The PDK used here is IHP SG13G2 with a modified .lib file: the timing, capacitance and power values were changed, while the .lef, .gds and wire RC files are unchanged. All results below are for the modified .lib, and differ from what the original PDK gives.

===== src/rtl/core_accu_pkg.sv =====
// core_accu_pkg: shared widths, saturation limits and two-state encoding for the accumulation stage
package core_accu_pkg;
  localparam int ACCU_IDATA_WIDTH = 16;
  localparam int ACCU_ODATA_WIDTH = 24;
  localparam int CDATA_ACCU_NUM_WIDTH = 10;
  localparam logic [0:0] ST_IDLE = 1'b0;
  localparam logic [0:0] ST_ACCUM = 1'b1;
  function automatic longint sat_max(input int w);
    return (longint'(1) << (w - 1)) - longint'(1);
  endfunction
  function automatic longint sat_min(input int w);
    return -(longint'(1) << (w - 1));
  endfunction
endpackage


===== src/rtl/core_accu_if.sv =====
// core_accu_if: valid-only input/output bundle between the MAC array, the accumulator and the quantizer
interface core_accu_if #(
  parameter int IDATA_WIDTH = 16,
  parameter int ODATA_WIDTH = 24,
  parameter int CDATA_ACCU_NUM_WIDTH = 10
);
  logic [CDATA_ACCU_NUM_WIDTH-1:0] cfg_acc_num;
  logic acc_clear;
  logic signed [IDATA_WIDTH-1:0] idata;
  logic idata_valid;
  logic signed [ODATA_WIDTH-1:0] odata;
  logic odata_valid;
  logic odata_ovf;
  modport master (
    output cfg_acc_num, acc_clear, idata, idata_valid,
    input odata, odata_valid, odata_ovf
  );
  modport slave (
    input cfg_acc_num, acc_clear, idata, idata_valid,
    output odata, odata_valid, odata_ovf
  );
endinterface


===== src/rtl/core_accu_addsat.sv =====
// core_accu_addsat: widened signed add with overflow detect; clamps when CORE_ACCU_SATURATE_EN is defined, wraps otherwise
module core_accu_addsat
  import core_accu_pkg::*;
#(
  parameter int IW = 16,
  parameter int OW = 24
) (
  input  logic signed [OW-1:0] acc_i,
  input  logic signed [IW-1:0] din_i,
  output logic signed [OW-1:0] sum_o,
  output logic                 ovf_o
);
  logic signed [OW:0] sum;
  assign sum = {acc_i[OW-1], acc_i} + {{(OW + 1 - IW){din_i[IW-1]}}, din_i};
  assign ovf_o = sum[OW] ^ sum[OW-1];
`ifdef CORE_ACCU_SATURATE_EN
  assign sum_o = ovf_o ? (sum[OW] ? OW'(sat_min(OW)) : OW'(sat_max(OW))) : sum[OW-1:0];
`else
  assign sum_o = sum[OW-1:0];
`endif
endmodule


===== src/rtl/core_accu.sv =====
// core_accu: sums groups of signed partial products and pulses each group sum to the quantizer
// Build option: CORE_ACCU_SATURATE_EN selects clamping instead of wrapping on overflow.
module core_accu #(
  parameter int IDATA_WIDTH = core_accu_pkg::ACCU_IDATA_WIDTH,
  parameter int ODATA_WIDTH = core_accu_pkg::ACCU_ODATA_WIDTH,
  parameter int CDATA_ACCU_NUM_WIDTH = core_accu_pkg::CDATA_ACCU_NUM_WIDTH
) (
  input logic clk,
  input logic rst,
  core_accu_if.slave acc_if
);
  import core_accu_pkg::*;
  localparam int CW = CDATA_ACCU_NUM_WIDTH;
  localparam int OW = ODATA_WIDTH;
  logic [CW-1:0] cnt_q, cnt_d, cnt_nxt, num_lat_q, num_lat_d, num_eff;
  logic signed [OW-1:0] acc_q, acc_d, add_a, sum, odata_q, odata_d;
  logic ovf_q, ovf_d, ovf, ovf_all, start, done, odv_q, odo_q;
  logic [0:0] state;
  core_accu_addsat #(.IW(IDATA_WIDTH), .OW(OW)) u_addsat (
    .acc_i(add_a),
    .din_i(acc_if.idata),
    .sum_o(sum),
    .ovf_o(ovf)
  );
  // A clear with a concurrent input drops the old group and restarts from that input.
  always_comb begin
    state = cnt_q == '0 ? ST_IDLE : ST_ACCUM;
    start = acc_if.idata_valid && (state == ST_IDLE || acc_if.acc_clear);
    num_eff = start ? (acc_if.cfg_acc_num == '0 ? CW'(1) : acc_if.cfg_acc_num) : num_lat_q;
    cnt_nxt = start ? CW'(1) : cnt_q + CW'(1);
    add_a = start ? '0 : acc_q;
    done = acc_if.idata_valid && cnt_nxt == num_eff;
    ovf_all = (ovf_q && !start) || ovf;
    cnt_d = acc_if.idata_valid ? (done ? '0 : cnt_nxt) : (acc_if.acc_clear ? '0 : cnt_q);
    ovf_d = acc_if.idata_valid ? (!done && ovf_all) : (ovf_q && !acc_if.acc_clear);
    acc_d = acc_if.idata_valid ? sum : acc_q;
    num_lat_d = num_eff;
    odata_d = done ? sum : odata_q;
  end
  always_ff @(posedge clk) begin
    if (rst) begin
      cnt_q <= '0;
      num_lat_q <= CW'(1);
      acc_q <= '0;
      ovf_q <= 1'b0;
      odata_q <= '0;
      odv_q <= 1'b0;
      odo_q <= 1'b0;
    end else begin
      cnt_q <= cnt_d;
      num_lat_q <= num_lat_d;
      acc_q <= acc_d;
      ovf_q <= ovf_d;
      odata_q <= odata_d;
      odv_q <= done;
      odo_q <= done && ovf_all;
    end
  end
  assign acc_if.odata = odata_q;
  assign acc_if.odata_valid = odv_q;
  assign acc_if.odata_ovf = odo_q;
endmodule

===== src/flat_wrapper.sv =====
// flat-port wrapper written by rule: the top's interface ports become plain ports
module core_accu_flat import core_accu_pkg::*;
#(
  parameter int IDATA_WIDTH = core_accu_pkg::ACCU_IDATA_WIDTH,
  parameter int ODATA_WIDTH = core_accu_pkg::ACCU_ODATA_WIDTH,
  parameter int CDATA_ACCU_NUM_WIDTH = core_accu_pkg::CDATA_ACCU_NUM_WIDTH
)
  (clk, rst, acc_if_cfg_acc_num, acc_if_acc_clear, acc_if_idata, acc_if_idata_valid, acc_if_odata, acc_if_odata_valid, acc_if_odata_ovf);
  core_accu_if #(.IDATA_WIDTH(IDATA_WIDTH), .ODATA_WIDTH(ODATA_WIDTH), .CDATA_ACCU_NUM_WIDTH(CDATA_ACCU_NUM_WIDTH)) acc_if_i ();
  input logic clk;
  input logic rst;
  input wire logic [$bits(acc_if_i.cfg_acc_num)-1:0] acc_if_cfg_acc_num;
  input wire logic [$bits(acc_if_i.acc_clear)-1:0] acc_if_acc_clear;
  input wire logic [$bits(acc_if_i.idata)-1:0] acc_if_idata;
  input wire logic [$bits(acc_if_i.idata_valid)-1:0] acc_if_idata_valid;
  output wire logic [$bits(acc_if_i.odata)-1:0] acc_if_odata;
  output wire logic [$bits(acc_if_i.odata_valid)-1:0] acc_if_odata_valid;
  output wire logic [$bits(acc_if_i.odata_ovf)-1:0] acc_if_odata_ovf;
  assign acc_if_i.cfg_acc_num = acc_if_cfg_acc_num;
  assign acc_if_i.acc_clear = acc_if_acc_clear;
  assign acc_if_i.idata = acc_if_idata;
  assign acc_if_i.idata_valid = acc_if_idata_valid;
  assign acc_if_odata = acc_if_i.odata;
  assign acc_if_odata_valid = acc_if_i.odata_valid;
  assign acc_if_odata_ovf = acc_if_i.odata_ovf;
  core_accu #(.IDATA_WIDTH(IDATA_WIDTH), .ODATA_WIDTH(ODATA_WIDTH), .CDATA_ACCU_NUM_WIDTH(CDATA_ACCU_NUM_WIDTH)) u_core (.clk(clk), .rst(rst), .acc_if(acc_if_i));
endmodule

===== config.mk =====
export PLATFORM = ihp-sg13g2
export DESIGN_NAME = core_accu_flat
export DESIGN_NICKNAME = d
export VERILOG_FILES = /design/src/rtl/core_accu_pkg.sv /design/src/rtl/core_accu_if.sv /design/src/rtl/core_accu_addsat.sv /design/src/rtl/core_accu.sv /design/src/flat_wrapper.sv
export SDC_FILE = /design/constraint.sdc
export NUM_CORES = 1
export LEC_CHECK = 0
export ABC_AREA = 1
export BUFFER_PORTS_ARGS = -buffer_cell sg13g2_buf_2
export CORE_MARGIN = 20
export CORE_UTILIZATION = 45
export CTS_CLUSTER_DIAMETER = 150
export DETAILED_ROUTE_END_ITERATION = 12
export GPL_ROUTABILITY_DRIVEN = 0
export LIB_FILES = /design/modified/sg13g2_stdcell_typ_1p20V_25C.lib
export PLACE_DENSITY = 0.71
export SYNTH_ARGS = -nofsm -noshare
export SYNTH_HDL_FRONTEND = slang
export SYNTH_SLANG_ARGS = --single-unit

===== constraint.sdc =====
create_clock -name clk -period 1.9 [get_ports clk]
set_input_delay 0.38 -clock clk [delete_from_list [all_inputs] [get_ports clk]]
set_output_delay 0.38 -clock clk [all_outputs]
set_load 0.01 [all_outputs]

===== ihp-sg13g2_excerpts/config.mk =====
# Excerpt of ihp-sg13g2/config.mk
# The design's config.mk overrides what is set with ?=.
export DONT_USE_CELLS += \
sg13g2_lgcp_1 \
sg13g2_sighold \
sg13g2_slgcp_1 \
sg13g2_dfrbp_2
export IO_PLACER_V ?= Metal2
export IO_PLACER_H ?= Metal3
export CORE_MARGIN ?= 17.5
export PLACE_DENSITY ?= 0.65
export MIN_ROUTING_LAYER    ?= Metal2
export MAX_ROUTING_LAYER    ?= Metal5

===== ihp-sg13g2_excerpts/tech.lef =====
# Excerpt of ihp-sg13g2/lef/sg13g2_tech.lef
LAYER Metal2
  TYPE ROUTING ;
  DIRECTION VERTICAL ;
  PITCH 0.48 ;
  WIDTH 0.20 ;
END Metal2
LAYER Metal3
  TYPE ROUTING ;
  DIRECTION HORIZONTAL ;
  PITCH 0.42 ;
  WIDTH 0.20 ;
END Metal3
LAYER Metal4
  TYPE ROUTING ;
  DIRECTION VERTICAL ;
  PITCH 0.48 ;
  WIDTH 0.20 ;
END Metal4
LAYER Metal5
  TYPE ROUTING ;
  DIRECTION HORIZONTAL ;
  PITCH 0.42 ;
  WIDTH 0.20 ;
END Metal5
# Excerpt of ihp-sg13g2/lef/sg13g2_stdcell.lef
SITE CoreSite
  CLASS CORE ;
  SIZE 0.48 BY 3.78 ;
END CoreSite

===== ihp-sg13g2_excerpts/setRC.tcl =====
# Excerpt of ihp-sg13g2/setRC.tcl
# Resistance in kohm and capacitance in pF, per um of wire. Final timing uses extracted values instead.
set_layer_rc -layer Metal2 -resistance 2.53519E-03 -capacitance 1.69121E-04
set_layer_rc -layer Metal3 -resistance 1.54329E-03 -capacitance 1.82832E-04
set_layer_rc -layer Metal4 -resistance 6.31424E-04 -capacitance 1.66454E-04
set_layer_rc -layer Metal5 -resistance 6.84051E-04 -capacitance 8.57431E-05
set_wire_rc -signal -resistance 2.07259E-03 -capacitance 1.73072E-04
set_wire_rc -clock -resistance 2.48603E-03 -capacitance 1.44812E-04

===== ihp-sg13g2_excerpts/modified/cells.lib =====
/* modified .lib (not the original values) */
/* An excerpt, not the whole library; the values are the modified ones that the flow read. Cells:
   for some kinds of gate, the type with the most instances after synthesis of the first run. Some
   cells of the worst setup path after layout of the first run are included. Delay tables are given
   for some arcs of that path, cut to the rows and columns near its slews and loads. Of an arc's
   conditions, only those that set its delay on the path are kept. The other tables are samples, cut
   to their first index points. Everything else is left out. */
/* /design/modified/sg13g2_stdcell_typ_1p20V_25C.lib (modified) */
library (sg13g2_stdcell_typ_1p20V_25C) {
  delay_model : table_lookup;
  capacitive_load_unit (1,pf);
  leakage_power_unit : "1pW";
  time_unit : "1ns";
  voltage_unit : "1V";
  input_threshold_pct_fall : 50;
  input_threshold_pct_rise : 50;
  nom_voltage : 1.2;
  output_threshold_pct_fall : 50;
  output_threshold_pct_rise : 50;
  slew_lower_threshold_pct_fall : 20;
  slew_lower_threshold_pct_rise : 20;
  slew_upper_threshold_pct_fall : 80;
  slew_upper_threshold_pct_rise : 80;
  power_lut_template (POWER_7x7ds1) {
    variable_1 : input_transition_time;
    variable_2 : total_output_net_capacitance;
  }
  lu_table_template (TIMING_DELAY_7x7ds1) {
    variable_1 : input_net_transition;
    variable_2 : total_output_net_capacitance;
  }
  power_lut_template (passive_POWER_7x1ds1) {
    variable_1 : input_transition_time;
  }
  cell (sg13g2_a21o_1) {
    area : 12.7008;
    cell_leakage_power : 79.148;
    pin (X) {
      direction : "output";
      function : "((A1*A2)+B1)";
      timing () {
        related_pin : "A1";
        timing_sense : positive_unate;
        timing_type : combinational;
        when : "!B1";
        cell_fall (TIMING_DELAY_7x7ds1) {
          index_1 ("0.0186, 0.0966");
          index_2 ("0.001, 0.0234");
          values ( \
            "0.0929516, 0.157227", \
            "0.123133, 0.188092" \
          );
        }
      }
    }
    pin (A1) {
      direction : "input";
      capacitance : 0.00260888;
    }
    pin (A2) {
      direction : "input";
      capacitance : 0.00269505;
    }
    pin (B1) {
      direction : "input";
      capacitance : 0.00252636;
    }
  }
  cell (sg13g2_and2_1) {
    area : 9.072;
    cell_leakage_power : 57.7962;
    pin (X) {
      direction : "output";
      function : "(A*B)";
      timing () {
        related_pin : "A";
        timing_sense : positive_unate;
        timing_type : combinational;
        cell_fall (TIMING_DELAY_7x7ds1) {
          index_1 ("0.0186, 0.0966");
          index_2 ("0.001, 0.0234");
          values ( \
            "0.0575081, 0.114544", \
            "0.0917363, 0.150194" \
          );
        }
      }
    }
    pin (A) {
      direction : "input";
      capacitance : 0.00246628;
    }
    pin (B) {
      direction : "input";
      capacitance : 0.00246004;
    }
  }
  cell (sg13g2_buf_1) {
    area : 7.2576;
    cell_leakage_power : 98.1821;
    pin (X) {
      direction : "output";
      function : "A";
      timing () {
        related_pin : "A";
        timing_sense : positive_unate;
        timing_type : combinational;
        cell_fall (TIMING_DELAY_7x7ds1) {
          index_1 ("0.0186, 0.0966");
          index_2 ("0.001, 0.0234, 0.039");
          values ( \
            "0.0484824, 0.0992597, 0.131352", \
            "0.0786428, 0.130765, 0.162918" \
          );
        }
      }
    }
    pin (A) {
      direction : "input";
      capacitance : 0.00224076;
    }
  }
  cell (sg13g2_dfrbpq_1) {
    area : 48.9888;
    cell_leakage_power : 234.837;
    pin (Q) {
      direction : "output";
      function : "IQ";
    }
    pin (CLK) {
      direction : "input";
      capacitance : 0.00324053;
      internal_power () {
        rise_power (passive_POWER_7x1ds1) {
          index_1 ("0.0186, 0.0966, 0.174");
          values ( \
            "0.013919, 0.0134322, 0.0134655" \
          );
        }
      }
    }
    pin (D) {
      direction : "input";
      capacitance : 0.00166096;
    }
    pin (RESET_B) {
      direction : "input";
      capacitance : 0.00595139;
    }
    ff (IQ,IQN) {
      clear : "RESET_B'";
      clocked_on : "CLK";
      next_state : "D";
    }
  }
  cell (sg13g2_dfrbpq_2) {
    area : 50.8032;
    pin (Q) {
      direction : "output";
      function : "IQ";
      timing () {
        related_pin : "CLK";
        timing_sense : non_unate;
        timing_type : rising_edge;
        cell_fall (TIMING_DELAY_7x7ds1) {
          index_1 ("0.0186, 0.0966, 0.174");
          index_2 ("0.001, 0.0468, 0.078");
          values ( \
            "0.181808, 0.249794, 0.288009", \
            "0.222767, 0.290675, 0.32893", \
            "0.25036, 0.318263, 0.356523" \
          );
        }
      }
    }
    pin (CLK) {
      direction : "input";
      capacitance : 0.0032515;
    }
    pin (D) {
      direction : "input";
      capacitance : 0.00166524;
    }
    pin (RESET_B) {
      direction : "input";
      capacitance : 0.00600294;
    }
    ff (IQ,IQN) {
      clear : "RESET_B'";
      clocked_on : "CLK";
      next_state : "D";
    }
  }
  cell (sg13g2_inv_1) {
    area : 5.4432;
    cell_leakage_power : 30.2415;
    pin (Y) {
      direction : "output";
      function : "!(A)";
      timing () {
        related_pin : "A";
        timing_sense : negative_unate;
        timing_type : combinational;
        cell_fall (TIMING_DELAY_7x7ds1) {
          index_1 ("0.0186, 0.0966, 0.174");
          index_2 ("0.001, 0.0234");
          values ( \
            "0.0182931, 0.0663763", \
            "0.0365095, 0.108422", \
            "0.0463743, 0.139743" \
          );
        }
      }
      internal_power () {
        related_pin : "A";
        rise_power (POWER_7x7ds1) {
          index_1 ("0.0186, 0.0966, 0.174");
          index_2 ("0.001, 0.0234, 0.039");
          values ( \
            "0.0013058, 0.00167918, 0.00167404", \
            "0.00130541, 0.00147133, 0.00153726", \
            "0.0014632, 0.00142343, 0.00146326" \
          );
        }
      }
    }
    pin (A) {
      direction : "input";
      capacitance : 0.00367034;
    }
  }
  cell (sg13g2_mux2_1) {
    area : 18.144;
    cell_leakage_power : 160.12;
    pin (X) {
      direction : "output";
      function : "(!S*A0)+(S*A1)";
      timing () {
        related_pin : "A0";
        timing_sense : positive_unate;
        timing_type : combinational;
        cell_rise (TIMING_DELAY_7x7ds1) {
          index_1 ("0.0186, 0.0966, 0.174");
          index_2 ("0.001, 0.0234");
          values ( \
            "0.0847611, 0.160528", \
            "0.122863, 0.198986", \
            "0.14879, 0.225872" \
          );
        }
      }
    }
    pin (A0) {
      direction : "input";
      capacitance : 0.0025303;
    }
    pin (A1) {
      direction : "input";
      capacitance : 0.002625;
    }
    pin (S) {
      direction : "input";
      capacitance : 0.00459578;
    }
  }
  cell (sg13g2_nand2_1) {
    area : 7.2576;
    cell_leakage_power : 41.4353;
    pin (Y) {
      direction : "output";
      function : "!(A*B)";
    }
    pin (A) {
      direction : "input";
      capacitance : 0.00334768;
    }
    pin (B) {
      direction : "input";
      capacitance : 0.00345462;
    }
  }
  cell (sg13g2_nand3_1) {
    area : 9.072;
    pin (Y) {
      direction : "output";
      function : "!(A*B*C)";
      timing () {
        related_pin : "A";
        timing_sense : negative_unate;
        timing_type : combinational;
        cell_fall (TIMING_DELAY_7x7ds1) {
          index_1 ("0.0186, 0.0966");
          index_2 ("0.001, 0.0234");
          values ( \
            "0.0289935, 0.11896", \
            "0.0458176, 0.143273" \
          );
        }
      }
    }
    pin (A) {
      direction : "input";
      capacitance : 0.00334053;
    }
    pin (B) {
      direction : "input";
      capacitance : 0.00349101;
    }
    pin (C) {
      direction : "input";
      capacitance : 0.00345584;
    }
  }
  cell (sg13g2_nor2_1) {
    area : 7.2576;
    cell_leakage_power : 61.3634;
    pin (Y) {
      direction : "output";
      function : "!(A+B)";
    }
    pin (A) {
      direction : "input";
      capacitance : 0.00386166;
    }
    pin (B) {
      direction : "input";
      capacitance : 0.00370721;
    }
  }
  cell (sg13g2_nor2_2) {
    area : 10.8864;
    pin (Y) {
      direction : "output";
      function : "!(A+B)";
      timing () {
        related_pin : "B";
        timing_sense : negative_unate;
        timing_type : combinational;
        cell_rise (TIMING_DELAY_7x7ds1) {
          index_1 ("0.0186, 0.0966");
          index_2 ("0.001, 0.0234");
          values ( \
            "0.0291972, 0.0933582", \
            "0.0484898, 0.125247" \
          );
        }
      }
    }
    pin (A) {
      direction : "input";
      capacitance : 0.00737022;
    }
    pin (B) {
      direction : "input";
      capacitance : 0.00711749;
    }
  }
  cell (sg13g2_o21ai_1) {
    area : 9.072;
    cell_leakage_power : 68.3856;
    pin (Y) {
      direction : "output";
      function : "!((A1+A2)*B1)";
      timing () {
        related_pin : "A1";
        timing_sense : negative_unate;
        timing_type : combinational;
        cell_rise (TIMING_DELAY_7x7ds1) {
          index_1 ("0.0186, 0.0966");
          index_2 ("0.001, 0.0234, 0.039");
          values ( \
            "0.0688467, 0.230336, 0.340914", \
            "0.0982087, 0.263713, 0.374582" \
          );
        }
      }
      internal_power () {
        related_pin : "B1";
        rise_power (POWER_7x7ds1) {
          index_1 ("0.0186, 0.0966, 0.174");
          index_2 ("0.001, 0.0234");
          values ( \
            "0.00233029, 0.00303695", \
            "0.00211926, 0.00271218", \
            "0.00232328, 0.00251313" \
          );
        }
      }
    }
    pin (A1) {
      direction : "input";
      capacitance : 0.00418072;
    }
    pin (A2) {
      direction : "input";
      capacitance : 0.00414234;
    }
    pin (B1) {
      direction : "input";
      capacitance : 0.00397994;
    }
  }
  cell (sg13g2_tiehi) {
    area : 7.2576;
    cell_leakage_power : 52.2595;
    pin (L_HI) {
      direction : "output";
      function : "1";
    }
  }
  cell (sg13g2_xnor2_1) {
    area : 14.5152;
    cell_leakage_power : 101.279;
    pin (Y) {
      direction : "output";
      function : "!(A^B)";
      timing () {
        related_pin : "A";
        timing_sense : non_unate;
        timing_type : combinational;
        cell_rise (TIMING_DELAY_7x7ds1) {
          index_1 ("0.0186, 0.0966, 0.174");
          index_2 ("0.001, 0.0234, 0.039");
          values ( \
            "0.0331816, 0.113713, 0.168572", \
            "0.0499821, 0.133336, 0.188416", \
            "0.0604188, 0.150284, 0.20584" \
          );
        }
      }
    }
    pin (A) {
      direction : "input";
      capacitance : 0.00618397;
    }
    pin (B) {
      direction : "input";
      capacitance : 0.00559714;
    }
  }
}

Results with the modified .lib:
# Word level (Yosys, flattened, before mapping)

Index checks and enable logic that the tools add are counted.

Register bits after elaboration: 71
Input bits: 30
Word-level logic and storage cells: 33

$add $sub $neg: 2
Eq/ne operators: 1
Mux-type cells: 8
Bitwise gates (word level): 1
Reductions and logical operators: 14

Operators by type and width:

| operator                | count |
|---|---|
| $mux W10                | 6 |
| $add A24 B16 Y25        | 1 |
| $mux W24                | 1 |
| $logic_not A10 Y1       | 2 |
| $add A10 B1 Y10 const B | 1 |
| $eq A10 B10 Y1          | 1 |
| $logic_and A1 B1 Y1     | 6 |
| $logic_not A1 Y1        | 3 |
| $logic_or A1 B1 Y1      | 2 |
| $reduce_bool A2 Y1      | 1 |
| $mux W1                 | 1 |
| $xor A1 B1 Y1           | 1 |

# Logic depth before layout (Yosys ltp)

Gate-level depths: netlist of the first run.

Depth after elaboration: 9
Gate-level depth with buffers: 39

# Hierarchy

A second synthesis of the first run with hierarchy kept.

Cells, all modules: 723
Area total of the unflattened synthesis: 8997.6 sq um

Modules (own cells, without submodules):

| module           | instances | cells each | area each (sq um) |
|---|---|---|---|
| core_accu        | 1         | 530        | 7261.2 |
| core_accu_addsat | 1         | 193        | 1736.4 |

# Worst setup path after synthesis of the first run

Ideal clock, no wire load.

Path type: in2reg
Start point: input acc_if_idata_valid
End point: register u_core.odata_q[10] (netlist: u_core.acc_if.odata[10])
Setup time: 126 ps
Arrival: 1675 ps
Path slack: 99 ps
Cell stages on the path: 19
Buffers on the path: 8
Path through: buf_2 -> nand2_2 -> buf_8 -> buf_16 -> buf_16 -> buf_16 -> buf_16 -> o21ai_1 -> xnor2_1 -> nand4_1 -> nor4_2 -> nand3_1 -> buf_8 -> inv_16 -> buf_16 -> o21ai_1 -> inv_1 -> o21ai_1 -> inv_1

Cells in the longest elaborated chain, start to end: 4
Elaborated cells between the ends (all ways): 7
Those cells by class: 1 x add/sub; 1 x eq/ne; 3 x mux; 2 x reduce/logical

Ends and longest elaborated chain:

| item                                                                     | line               | text |
|---|---|---|
| start, declared                                                          | flat_wrapper.sv:15 | `input wire logic [$bits(acc_if_i.idata_valid)-1:0] acc_if_idata_valid;` |
| parallel branches: the longest is 4 deep, another holds $add A24 B16 Y25 | --                 |  |
| end signal, assigned                                                     | core_accu.sv:54    | `odata_q <= odata_d;` |
| end, declared                                                            | core_accu.sv:16    | `logic signed [OW-1:0] acc_q, acc_d, add_a, sum, odata_q, odata_d;` |

Parallel ways; which one is timed is not known.
A chain may end at the register's enable or synchronous reset.

# Worst setup path in the final report of the first run

Start point: register u_core.cnt_q[1]
End point: register u_core.ovf_q

Cells in the longest elaborated chain, start to end: 9
Elaborated cells between the ends (all ways): 17
Those cells by class: 2 x add/sub; 1 x eq/ne; 4 x mux; 1 x bitwise; 9 x reduce/logical

Ends and longest elaborated chain:

| item                                                          | line                                    | text |
|---|---|---|
| start, declared                                               | core_accu.sv:15                         | `logic [CW-1:0] cnt_q, cnt_d, cnt_nxt, num_lat_q, num_lat_d, num_eff;` |
| start signal, assigned                                        | core_accu.sv:50                         | `cnt_q <= cnt_d;` |
| $logic_not A10 Y1                                             | core_accu.sv:27                         | `state = cnt_q == '0 ? ST_IDLE : ST_ACCUM;` |
| $logic_or A1 B1 Y1                                            | core_accu.sv:28                         | `start = acc_if.idata_valid && (state == ST_IDLE \|\| acc_if.acc_clear);` |
| $logic_and A1 B1 Y1                                           | core_accu.sv:28                         |  |
| $mux W24 (tied with other cells)                              | core_accu.sv:31                         | `add_a = start ? '0 : acc_q;` |
| $add A24 B16 Y25 / $eq A10 B10 Y1 (equally long branches)     | core_accu_addsat.sv:14, core_accu.sv:32 |  |
| $xor A1 B1 Y1 / $logic_and A1 B1 Y1 (equally long branches)   | core_accu_addsat.sv:15, core_accu.sv:32 |  |
| $logic_or A1 B1 Y1 / $logic_not A1 Y1 (equally long branches) | core_accu.sv:33, core_accu.sv:35        |  |
| $logic_and A1 B1 Y1 (*)                                       | core_accu.sv:35                         | `ovf_d = acc_if.idata_valid ? (!done && ovf_all) : (ovf_q && !acc_if.acc_clear);` |
| $mux W1 (*)                                                   | core_accu.sv:35                         |  |
| end signal, assigned                                          | core_accu.sv:53                         | `ovf_q <= ovf_d;` |
| end, declared                                                 | core_accu.sv:17                         | `logic ovf_q, ovf_d, ovf, ovf_all, start, done, odv_q, odo_q;` |

Mark *: on every way between the ends. The rest lies on a longest branch, timed or not.

# Use of the excerpt's cells after synthesis of the first run

Cells by type:

| cell             | count | area (sq um) |
|---|---|---|
| inv_1            | 164   | 892.7 |
| o21ai_1          | 114   | 1034.2 |
| nand2_1          | 98    | 711.2 |
| dfrbpq_1         | 71    | 3478.2 |
| nand3_1          | 44    | 399.2 |
| xnor2_1          | 24    | 348.4 |
| a21o_1           | 19    | 241.3 |
| nor2_1           | 11    | 79.8 |
| buf_1            | 10    | 72.6 |
| nor2_2           | 4     | 43.5 |
| mux2_1           | 2     | 36.3 |
| and2_1           | 2     | 18.1 |
| tiehi            | 1     | 7.3 |
| other types (19) | 112   | 1500.5 |
| total            | 676   | 8863.3 |

# Cell delays on the worst setup path of the routed design of the first run

Loads are pin plus wire capacitance. Wire resistance can move a delay away from a plain table lookup.

Path type: reg2reg
Launch clock arrival: 0.2612 ns

Arc by arc:

| cell          | pins     | edges        | wire delay to the input (ns) | input slew (ns) | fanout | output load (pF) | cell delay (ns) |
|---|---|---|---|---|---|---|---|
| dfrbpq_2      | CLK -> Q | rise -> fall | 0.0000                       | 0.0249          | 4      | 0.0184           | 0.2108 |
| nand2b_2      | A_N -> Y | fall -> fall | 0.0004                       | 0.0446          | 2      | 0.0136           | 0.0827 |
| nor2_2        | B -> Y   | fall -> rise | 0.0002                       | 0.0355          | 1      | 0.0080           | 0.0543 |
| nand3_1       | A -> Y   | rise -> fall | 0.0001                       | 0.0486          | 1      | 0.0052           | 0.0527 |
| nand2_1       | A -> Y   | fall -> rise | 0.0000                       | 0.0456          | 1      | 0.0084           | 0.0353 |
| nand2_2       | A -> Y   | rise -> fall | 0.0001                       | 0.0309          | 4      | 0.0325           | 0.0672 |
| buf_1         | A -> X   | fall -> fall | 0.0008                       | 0.0703          | 2      | 0.0139           | 0.0981 |
| buf_8         | A -> X   | fall -> fall | 0.0002                       | 0.0481          | 8      | 0.0472           | 0.0852 |
| buf_2         | A -> X   | fall -> fall | 0.0022                       | 0.0305          | 4      | 0.0158           | 0.0795 |
| a21o_1        | A1 -> X  | fall -> fall | 0.0001                       | 0.0334          | 3      | 0.0152           | 0.1393 |
| and2_1        | A -> X   | fall -> fall | 0.0002                       | 0.0634          | 2      | 0.0149           | 0.1129 |
| nand2_1       | A -> Y   | fall -> rise | 0.0002                       | 0.0575          | 1      | 0.0089           | 0.0393 |
| (+9 left out) | --       | --           | --                           | --              | --     | --               | -- |
| nand2_2       | A -> Y   | fall -> rise | 0.0001                       | 0.0337          | 1      | 0.0076           | 0.0226 |
| nand2_2       | A -> Y   | rise -> fall | 0.0000                       | 0.0192          | 2      | 0.0144           | 0.0378 |
| nand2_2       | A -> Y   | fall -> rise | 0.0001                       | 0.0354          | 1      | 0.0082           | 0.0235 |
| nand2_2       | A -> Y   | rise -> fall | 0.0001                       | 0.0204          | 2      | 0.0106           | 0.0327 |
| nand3_1       | A -> Y   | fall -> rise | 0.0001                       | 0.0288          | 2      | 0.0085           | 0.0336 |
| nand2_1       | A -> Y   | rise -> fall | 0.0000                       | 0.0413          | 2      | 0.0109           | 0.0532 |
| nand2_1       | A -> Y   | fall -> rise | 0.0001                       | 0.0491          | 1      | 0.0039           | 0.0266 |
| nand3_1       | A -> Y   | rise -> fall | 0.0000                       | 0.0207          | 2      | 0.0087           | 0.0604 |
| nand2_1       | A -> Y   | fall -> rise | 0.0000                       | 0.0609          | 1      | 0.0039           | 0.0290 |
| nand2_1       | A -> Y   | rise -> fall | 0.0000                       | 0.0224          | 1      | 0.0040           | 0.0290 |
| nand2_1       | A -> Y   | fall -> rise | 0.0000                       | 0.0229          | 1      | 0.0043           | 0.0222 |
| inv_1         | A -> Y   | rise -> fall | 0.0000                       | 0.0333          | 1      | 0.0023           | 0.0247 |

Arrival: 2.0108 ns
Data required time: 2.0416 ns
Path slack: 0.0308 ns

Results with the modified .lib:
==> summary.md, run 1 <==
| Metric | Value |
|---|---|
| CP max-delay cell | `dfrbpq_2` |
| Worst Path Arrival | `2.01 ns` |
| Routed length on Metal4 | `415 um` |
| Kind of critical path | `flop to flop` |
| Top-count cell post-synth | `inv_1` |
| Pleak | `463.6 nW` |
| CP startpoint kind | `flop` |
| Total CTS buffers | `17` |
| H-tree levels | `4` |
| Total wire length | `16070 um` |
| Cells after Synth | `676` |
| Placed Cells | `between 800 and 900` |
| Core area | `19070 um^2` |
| CP peak stage delay | `0.21 ns` |
| TAP cells | `0` |
| Synth Flop Type | `dfrbpq_1` |
| Post-Syn Area | `around 9000 um^2` |
| Peak Freq | `0.5350 GHz` |
| First-pass DRT Iterations | `4` |
| Die W | `180.3 um` |
| Max-Cap Viols | `0` |
| CTS tree | `built` |
| Via density | `4.934` |
| Nets | `~910` |
| Layout Cells excl Fill | `888` |
| PD cells | `462.5 nW/um^2` |
| Yosys reg bits | `71` |
| Share of layout cells above drive strength 1 | `0.1813` |
| CTS sink cnt | `between 70 and 80` |
| Fin worst setup slack | `0.03076 ns` |
| Filler cells | `1113` |
| Top-area cell type share of the netlist area | `0.3924` |
| Worst r2r dst | `u_core.ovf_q` |
| RSZ-0062 raised after global routing | `yes` |
| Initial antenna violation count | `0` |
| Post-DP HPWL | `12040 um` |
| Post-synth top cells | `inv_1, o21ai_1, nand2_1` |
| DR WL/cell | `approximately 18 um` |
| DRC Markers | `0` |
| Worst Setup End Kind | `flop` |
| Setup crit start | `u_core.cnt_q[1]` |
| Worst slack, placed | `-0.02970 ns` |
| Initial Util | `0.4647` |
| Hold endpoint | `u_core.cnt_q[0]` |
| Post-route antenna net violation count | `0` |
| Clock-pin slew on the worst setup and hold paths | `0.03 ns` |
| Reg-to-reg critical path startpoint | `u_core.cnt_q[1]` |
| Synth Area per Inst | `13.11 um^2` |
| Dominant cells by area after synthesis | `dfrbpq_1, o21ai_1, inv_1` |
| Tcrit/Tclk final | `0.9838` |
| Relative slew slack | `0.9149` |
| Yosys top cell by area | `dfrbpq_1` |
| Vias post-DR | `4381` |
| Largest net degree at the start of global routing | `17` |
| Clock latency on the worst-skew pair | `0.27 ns` |
| Hold_sp | `rst` |
| Final Hold Vio Count | `0` |
| Status | `finished with violations` |
| Total power | `5.120 mW` |
| Metal2 wire length | `roughly 8700 um` |
| Initial drt markers | `131` |
| Hold path cells | `3` |
| Die area | `between 30000 and 40000 um^2` |
| Seq/Total Area, Yosys | `0.3924` |
| Die Y-Extent | `180.3 um` |
| Synth Warn # | `1` |
| Cell count of the worst reg-to-reg path | `32` |
| CTS max path bufs | `2` |
| # setup viols final | `0` |
| Worst Skew | `between 0.009 and 0.01 ns` |
| Vias in the first global route | `4199` |
| Global route overflow | `0` |
| DR WL Metal3 | `6992 um` |
| Max-fanout violation count | `1` |
| Design area | `approximately 11000 um^2` |
| Least-Margin Pin Slew | `0.2134 ns` |
| Antenna Cells | `0` |
| Global-route wire length before repair | `25310 um` |
| VDD IR max | `8.642 mV` |
| CP Max Fanout | `8` |
| Area delta synth->final | `24.91%` |
| CP dominant cell by count | `nand2_2` |
| HP Class | `input pin to flop` |
| Crit path time final | `1.869 ns` |
| Port Buffers | `55` |
| Post-DP Area | `9961 um^2` |
| Number of I/O pins | `56` |
| Aggregate negative setup slack | `0 ns` |
| Root Driver | `buf_8` |
| Global Route Usage Sum | `0.06647` |
| R2r setup slk | `0.03 ns` |
| Worst path required time | `2.04 ns` |
| Synth unique cells | `32` |
| Failing checks | `fanout limit` |
| Row count | `36` |
| Hold_buf cts | `0` |
| Final Max Tran Viols | `0` |
power by group:
part	switching [mW]	internal, mW
Combinational	0.323	0.197
Sequential	0.0302	2.65
Clock	0.573	1.34
Total	0.926	4.19
layer usage:
metal	vias to the layer above	global-route usage	part of all wire
Metal5	-	0	0
Metal4	0	0	0.026
Metal3	68	0.1071	0.44
Metal2	1842	0.1654	0.54
Metal1	2471	-	-
sequential cells by signal (all words and copies together) (netlist names):
register and cells:
u_core.num_lat_q 10, u_core.cnt_q 10, u_core.acc_if.odata_valid 1, u_core.acc_if.odata 24, u_core.ovf_q 1, u_core.acc_if.odata_ovf 1
u_core.acc_q 24
cell type report:
cell class,count,area [um^2],area share
clock inverter,9,48.99,0.004425
tie,71,515.3,0.04654
clock buffer,17,749.3,0.06768
timing repair buffer,145,1372,0.1239
sequential,71,3493,0.3155
multi-input combinational,403,3896,0.3519
inverter,172,997.9,0.09013
per-stage QoR:
stage | util | hold slack, ns
finish | 0.5805 | 0.2961
global route | 0.5805 | 0.2773
CTS | 0.5641 | 0.2828
detailed placement | 0.5223 | 0.3080
global placement | 0.5223 | 0.3086
floorplan | - | 0.3079
kinds of logic after synthesis:
group / count (synthesis) / share of synthesized area
buffers and inverters: 201 / 0.1709
other: 1 / 0.0008188
muxes: 2 / 0.004094
DFF: 71 / 0.3924
AOI/OAI and AO/OA: 138 / 0.1490
xor gates and xnor gates: 38 / 0.06223
and+or+nand+nor: 225 / 0.2205
worst max-delay path by stage:
stage and end:
6_report u_core.ovf_q, 3_3_place_gp u_core.acc_if.odata[22], 4_1_cts u_core.acc_if.odata[22], 3_5_place_dp u_core.acc_if.odata[22], 2_1_floorplan u_core.acc_if.odata[10], 5_1_grt u_core.acc_if.odata[22]
repair_timing:
item,in CTS,in global routing
endpoints found under the setup margin,0,44
hold endpoints to repair,0,0
gates resized for setup,0,30
setup buffers,0,28
critical path, delay by kind of cell, from the launching register on:
kind / cells / cell delay (ns)
simple gates: 26 / 1.05
compound gates: 1 / 0.14
buf+inv: 5 / 0.33
flops: 1 / 0.21
placed cells by master, fill, tap and decap left out, drive strengths merged, types with 6 or more instances in the layout:
master | netlist | routed
inv | 172 | 181
buf | 29 | 162
nand2 | 125 | 125
o21ai | 114 | 114
tiehi | 1 | 71
dfrbpq | 71 | 71
nand3 | 44 | 44
xnor2 | 24 | 24
nand2b | 22 | 22
a21o | 19 | 19
nor2 | 15 | 15
xor2 | 14 | 14
nor2b | 6 | 6
(Power assumes the default switching activity.)
==> run 2: changes to the inputs <==
--- a/config.mk
+++ b/config.mk
@@ -9,6 +9,7 @@
 export BUFFER_PORTS_ARGS = -buffer_cell sg13g2_buf_2
 export CORE_MARGIN = 20
 export CORE_UTILIZATION = 45
+export CTS_BUF_LIST = sg13g2_buf_4 sg13g2_buf_8
 export CTS_CLUSTER_DIAMETER = 150
 export DETAILED_ROUTE_END_ITERATION = 12
 export GPL_ROUTABILITY_DRIVEN = 0
Results with the modified .lib:
==> run 2 against run 1 <==
Compared with the run above:
- clock power fell by 39%
- largest power group unchanged
- die area did not move
- the flow still finishes with violations (fanout limit)
- global-route usage fell by 0.21 points
- via count fell by 0.37%
- highest routed layer unchanged
- largest cell class unchanged
==> summary.md, run 2 (synthesis gave the netlist of run 1 again) <==
| Metric | Value |
|---|---|
| Tcrit/Tclk final | `0.9825 (-0.001279)` |
| CTS tree | `built` |
| Max-fanout violation count | `1 (unchanged)` |
| Vias in the first global route | `4179 (-0.48%)` |
| Die Y-Extent | `180.3 um (unchanged)` |
| Share of layout cells above drive strength 1 | `0.1774 (-0.003905)` |
| # setup viols final | `0 (unchanged)` |
| Least-Margin Pin Slew | `0.2326 ns (+0.01918 ns)` |
| Pleak | `473.8 nW (+2.2%)` |
| Worst path required time | `1.99 ns (-0.05 ns)` |
| Hold_buf cts | `0 (unchanged)` |
| HP Class | `flop to flop` |
| Total power | `4.366 mW (-15%)` |
| H-tree levels | `4 (unchanged)` |
| Routed length on Metal4 | `450 um (+8.4%)` |
| Nets | `908 (-0.33%)` |
| Worst slack, placed | `-0.02970 ns (unchanged)` |
| First-pass DRT Iterations | `4 (unchanged)` |
| DR WL/cell | `17.57 um (-2.9%)` |
| PD cells | `408.9 nW/um^2 (-12%)` |
| CP max-delay cell | `dfrbpq_2` |
| CTS sink cnt | `71 (unchanged)` |
| CP startpoint kind | `flop` |
| CTS max path bufs | `2 (unchanged)` |
| CP Max Fanout | `8 (unchanged)` |
| Metal2 wire length | `8209 um (-5.2%)` |
| Via density | `4.932 (about the same)` |
| Most common cell after layout, fill and taps aside | `inv_1` |
| Die W | `180.3 um (unchanged)` |
| Worst Setup End Kind | `flop` |
| Fin worst setup slack | `0.03319 ns (+0.002431 ns)` |
| Row count | `36 (unchanged)` |
| Peak Freq | `0.5357 GHz (+0.13%)` |
| Filler cells | `1148 (+3.1%)` |
| TAP cells | `0 (unchanged)` |
| Status | `finished with violations` |
| Root Driver | `buf_8` |
| Port Buffers | `55 (unchanged)` |
| Final Hold Vio Count | `0 (unchanged)` |
| DRC Markers | `0 (unchanged)` |
| Post-route antenna net violation count | `0 (unchanged)` |
| Layout Cells excl Fill | `885 (-0.34%)` |
| Total wire length | `15550 um (-3.2%)` |
| Crit path time final | `1.867 ns (-0.002431 ns)` |
| Area delta synth->final | `20.49%` |
| Antenna Cells | `0 (unchanged)` |
| Clock-pin slew on the worst setup and hold paths | `0.03 ns (about the same)` |
| Placed Cells | `835 (unchanged)` |
| CP peak stage delay | `0.21 ns (about the same)` |
| Number of I/O pins | `56 (unchanged)` |
| Global Route Usage Sum | `0.06441 (-0.002058)` |
| Final Max Tran Viols | `0 (unchanged)` |
| Vias post-DR | `4365 (-0.37%)` |
| Initial antenna violation count | `0 (unchanged)` |
| Max-Cap Viols | `0 (unchanged)` |
| Failing checks | `fanout limit` |
| Global-route wire length before repair | `24810 um (-2.0%)` |
| CP dominant cell by count | `nand2_2` |
| DR WL Metal3 | `6893 um (-1.4%)` |
| Initial drt markers | `163 (+24%)` |
| Die area | `32520 um^2 (unchanged)` |
| Core area | `19070 um^2 (unchanged)` |
| Post-DP HPWL | `12040 um (unchanged)` |
| Worst Path Arrival | `1.95 ns (-0.06 ns)` |
| RSZ-0062 raised after global routing | `yes` |
| Most frequent cells in the layout | `inv_1, o21ai_1, nand2_1` |
| Global route overflow | `0 (unchanged)` |
| Initial Util | `0.4647 (unchanged)` |
| Clock latency on the worst-skew pair | `0.21 ns (-0.06 ns)` |
| Total CTS buffers | `17 (unchanged)` |
| Worst Skew | `0.003355 ns (-0.006067 ns)` |
| Relative slew slack | `0.9072 (-0.007648)` |
| Kind of critical path | `flop to flop` |
| Largest net degree at the start of global routing | `17 (unchanged)` |
| VDD IR max | `6.186 mV (-28%)` |
run 2: final timing paths:
| check | from | end | slack (ns) | cells after the start |
|---|---|---|---|---|
| setup / recovery | u_core.cnt_q[8] | u_core.ovf_q | 0.03 | 33 |
| hold / removal | u_core.acc_if.odata[2] | u_core.acc_if.odata[2] | 0.31 | 2 |
| setup reg to reg | u_core.cnt_q[8] | u_core.ovf_q | 0.03 | 33 |
| hold reg to reg | u_core.acc_if.odata[2] | u_core.acc_if.odata[2] | 0.31 | 2 |
run 2: metal layers:
layer / vias up / part of all wire / track usage
Metal1: 2468 / - / -
Metal2: 1820 / 0.53 / 0.1584
Metal3: 77 / 0.44 / 0.1052
Metal4: 0 / 0.029 / 0
Metal5: - / 0 / 0
run 2: critical path, delay by kind of cell (launching register included):
family                 cells  cell delay [ns]
AOI/OAI and AO/OA          1             0.14
buffers and inverters      6             0.36
and+or+nand+nor           26             1.02
DFF                        1             0.21
run 2: metrics by stage:
stage	cell area, um^2	utilization	setup TNS (ns)	hold WS, ns
global route	10680	0.5599	-1.510	0.3371
CTS	10410	0.5459	0	0.3181
detailed placement	9961	0.5223	-0.07812	0.3080
floorplan	9371	-	0	0.3079
finish	10680	0.5599	0	0.3120
global placement	9961	0.5223	0	0.3086
run 2: what timing repair did:
item / CTS / global route
setup buffers: 0 / 24
hold endpoints to repair: 0 / 0
resized for setup: 0 / 23
setup endpoints to repair: 0 / 43
run 2: power breakdown:
group	total, mW	internal, mW	switching (mW)
clock network	1.17	0.703	0.470
logic	0.511	0.195	0.316
registers	2.68	2.65	0.0299
run 2: cell type report:
type	count	area (um^2)	share of cell area
multi-input cells	403	3885	0.3637
flip-flops and latches	71	3493	0.3270
repair buffers	142	1348	0.1262
inverters	172	988.8	0.09259
tie cells	71	515.3	0.04825
clock buffers	17	401.0	0.03755
clock inverters	9	48.99	0.004587
==> run 3: changes to the inputs <==
--- a/config.mk
+++ b/config.mk
@@ -14,7 +14,7 @@
 export DETAILED_ROUTE_END_ITERATION = 12
 export GPL_ROUTABILITY_DRIVEN = 0
 export LIB_FILES = /design/modified/sg13g2_stdcell_typ_1p20V_25C.lib
-export PLACE_DENSITY = 0.71
+export PLACE_DENSITY = 0.67
 export SYNTH_ARGS = -nofsm -noshare
 export SYNTH_HDL_FRONTEND = slang
 export SYNTH_SLANG_ARGS = --single-unit
Results with the modified .lib:
==> run 3 against run 2 <==
Compared with the run above:
- the run still ends with fanout limit unresolved
- clock-buffer cell count is the same
- clock skew grew 0.0018 ns
- die area is the same
- via count grew 4.5%
- register-to-register slack is essentially flat
- sequential power is essentially flat
- global-route usage grew 0.60 points
- sequential cell count is the same
- cell count grew 1.2%
- highest routed layer unchanged
- first-iteration DRC count grew 50%
==> summary.md, run 3 (synthesis gave the netlist of run 1 again) <==
| Metric | Value |
|---|---|
| Status | `finished with violations` |
| Failing checks | `fanout limit` |
| Metal2 wire length | `9309 um (+13%)` |
| Total wire length | `17220 um (+11%)` |
| HP Class | `flop to flop` |
| Peak Freq | `0.5400 GHz (+0.80%)` |
| Crit path cell chain | `inv_2 -> nand2_2 -> nor2_2 -> nand3_1 -> nand2_1 -> nand2_2 -> buf_2 -> buf_2 -> o21ai_1 -> xnor2_1 -> nand4_1 -> nor4_2 -> nand3_1 -> buf_8 -> inv_16 -> buf_8 -> o21ai_1 -> inv_1 -> o21ai_1 -> inv_1` |
| Share of layout cells above drive strength 1 | `0.1763 (-0.001062)` |
| CP startpoint kind | `flop` |
| Relative slew slack | `0.9128 (+0.005582)` |
| Routed length on Metal4 | `696 um (+55%)` |
| Global Route Usage Sum | `0.07044 (+0.006026)` |
| First-pass DRT Iterations | `4 (unchanged)` |
| Least-Margin Pin Slew | `0.2186 ns (-0.01400 ns)` |
| Kind of critical path | `flop to flop` |
| Post-DP Area | `10000 um^2 (+0.40%)` |
| DRC Markers | `0 (unchanged)` |
| Worst path required time | `1.98 ns (about the same)` |
| CP peak stage delay | `0.20 ns (about the same)` |
| CTS tree | `built` |
| Placed Cells | `843 (+0.96%)` |
| Die area | `32520 um^2 (unchanged)` |
| Worst Setup End Kind | `flop` |
| DR WL Metal3 | `7214 um (+4.7%)` |
| RSZ-0062 raised after global routing | `yes` |
| Port Buffers | `55 (unchanged)` |
| Root Driver | `buf_8` |
| Global-route wire length before repair | `26940 um (+8.6%)` |
| # setup viols final | `0 (unchanged)` |
| H-tree levels | `4 (unchanged)` |
| Total CTS buffers | `17 (unchanged)` |
| Worst Path Arrival | `1.93 ns (-0.02 ns)` |
| CTS sink cnt | `71 (unchanged)` |
| Row count | `36 (unchanged)` |
| Clock-pin slew on the worst setup and hold paths | `0.03 ns (about the same)` |
| Vias post-DR | `4563 (+4.5%)` |
| Layout Cells excl Fill | `896 (+1.2%)` |
| Crit path time final | `1.852 ns (-0.01483 ns)` |
| Max-fanout violation count | `1 (unchanged)` |
| Number of I/O pins | `56 (unchanged)` |
| Largest net degree at the start of global routing | `17 (unchanged)` |
| Final Max Tran Viols | `0 (unchanged)` |
| PD cells | `408.1 nW/um^2 (-0.19%)` |
| Worst Skew | `0.005180 ns (+0.001825 ns)` |
| Global route overflow | `0 (unchanged)` |
| Util after Layout | `0.5622 (+0.002283)` |
| Core area | `19070 um^2 (unchanged)` |
| Initial antenna violation count | `0 (unchanged)` |
| Highest routed layer | `Metal4` |
| Pleak | `473.9 nW (about the same)` |
| CP Max Fanout | `8 (unchanged)` |
| Initial Util | `0.4647 (unchanged)` |
| Design area | `10720 um^2 (+0.41%)` |
| Die W | `180.3 um (unchanged)` |
| Nets | `919 (+1.2%)` |
| Antenna Cells | `0 (unchanged)` |
| Die Y-Extent | `180.3 um (unchanged)` |
| CP max-delay cell | `dfrbpq_2` |
| Initial drt markers | `244 (+50%)` |
| CTS max path bufs | `2 (unchanged)` |
| Total power | `4.376 mW (+0.22%)` |
| Tcrit/Tclk final | `0.9747 (-0.007806)` |
| Via density | `5.093 (+3.3%)` |
| Final Hold Vio Count | `0 (unchanged)` |
| Post-route antenna net violation count | `0 (unchanged)` |
| DR WL/cell | `19.22 um (+9.4%)` |
| Area delta synth->final | `20.98%` |
| Post-DP HPWL | `13410 um (+11%)` |
| CP dominant cell by count | `o21ai_1` |
| Most common cell after layout, fill and taps aside | `inv_1` |
| TAP cells | `0 (unchanged)` |
| Hold Slack | `0.3206 ns (+0.008554 ns)` |
| Vias in the first global route | `4536 (+8.5%)` |
| VDD IR max | `6.573 mV (+6.3%)` |
| Most frequent cells in the layout | `inv_1, o21ai_1, nand2_1` |
| Hold_buf cts | `0 (unchanged)` |
| Clock latency on the worst-skew pair | `0.21 ns (about the same)` |
| Max-Cap Viols | `0 (unchanged)` |
## run 3: cell types whose count changed in the layout (fill, tap and decap cells not counted), sizes merged
cell and change:
buf +11
## run 3: final timing paths
kind,slack [ns],startpoint,endpoint,depth (start not counted)
setup / recovery,0.05,u_core.cnt_q[7],u_core.acc_if.odata[8],20
hold reg to reg,0.32,u_core.acc_if.odata[2],u_core.acc_if.odata[2],2
setup reg to reg,0.05,u_core.cnt_q[7],u_core.acc_if.odata[8],20
hold / removal,0.32,u_core.acc_if.odata[2],u_core.acc_if.odata[2],2
## run 3: per-layer routing
metal   vias up  global-route usage
Metal1     2479                   -
Metal3      143              0.1100
Metal5        -                   0
Metal2     1941              0.1793
Metal4        0           0.0005487
## run 3: layout make-up
type	count	area [um^2]
repair buffers	153	1374
fillers	1133	8350
flip-flops and latches	71	3495
tie cells	71	515.3
inverters	172	983.4
multi-input cells	403	3906
clock buffers	17	401.0
clock inverters	9	48.99
## run 3: critical path: cells and delay by family (launching register included)
kind | cells | cell delay, ns
flops | 1 | 0.20
compound gates | 3 | 0.31
xor+xnor | 1 | 0.10
simple gates | 8 | 0.57
buf+inv | 8 | 0.54
## run 3: what timing repair did
| action | in CTS | in global routing |
|---|---|---|
| endpoints found under the hold margin | 0 | 0 |
| pin swaps | 0 | 13 |
| gates resized for setup | 4 | 22 |
| endpoints found under the setup margin | 13 | 42 |
| setup buffers | 0 | 27 |
## run 3: where the power goes
group	internal, mW	switching (mW)
sequential	2.65	0.0313
combinational	0.200	0.328
clock	0.703	0.461
## run 3: metrics by stage
stage / TNS [ns] / setup WS, ns
final: 0 / 0.04802
after floorplan: 0 / 0.09910
after global routing: -1.302 / -0.09701
after detailed placement: -0.3855 / -0.06147
after CTS: 0 / 0.005823
after global placement: 0 / 0.004427
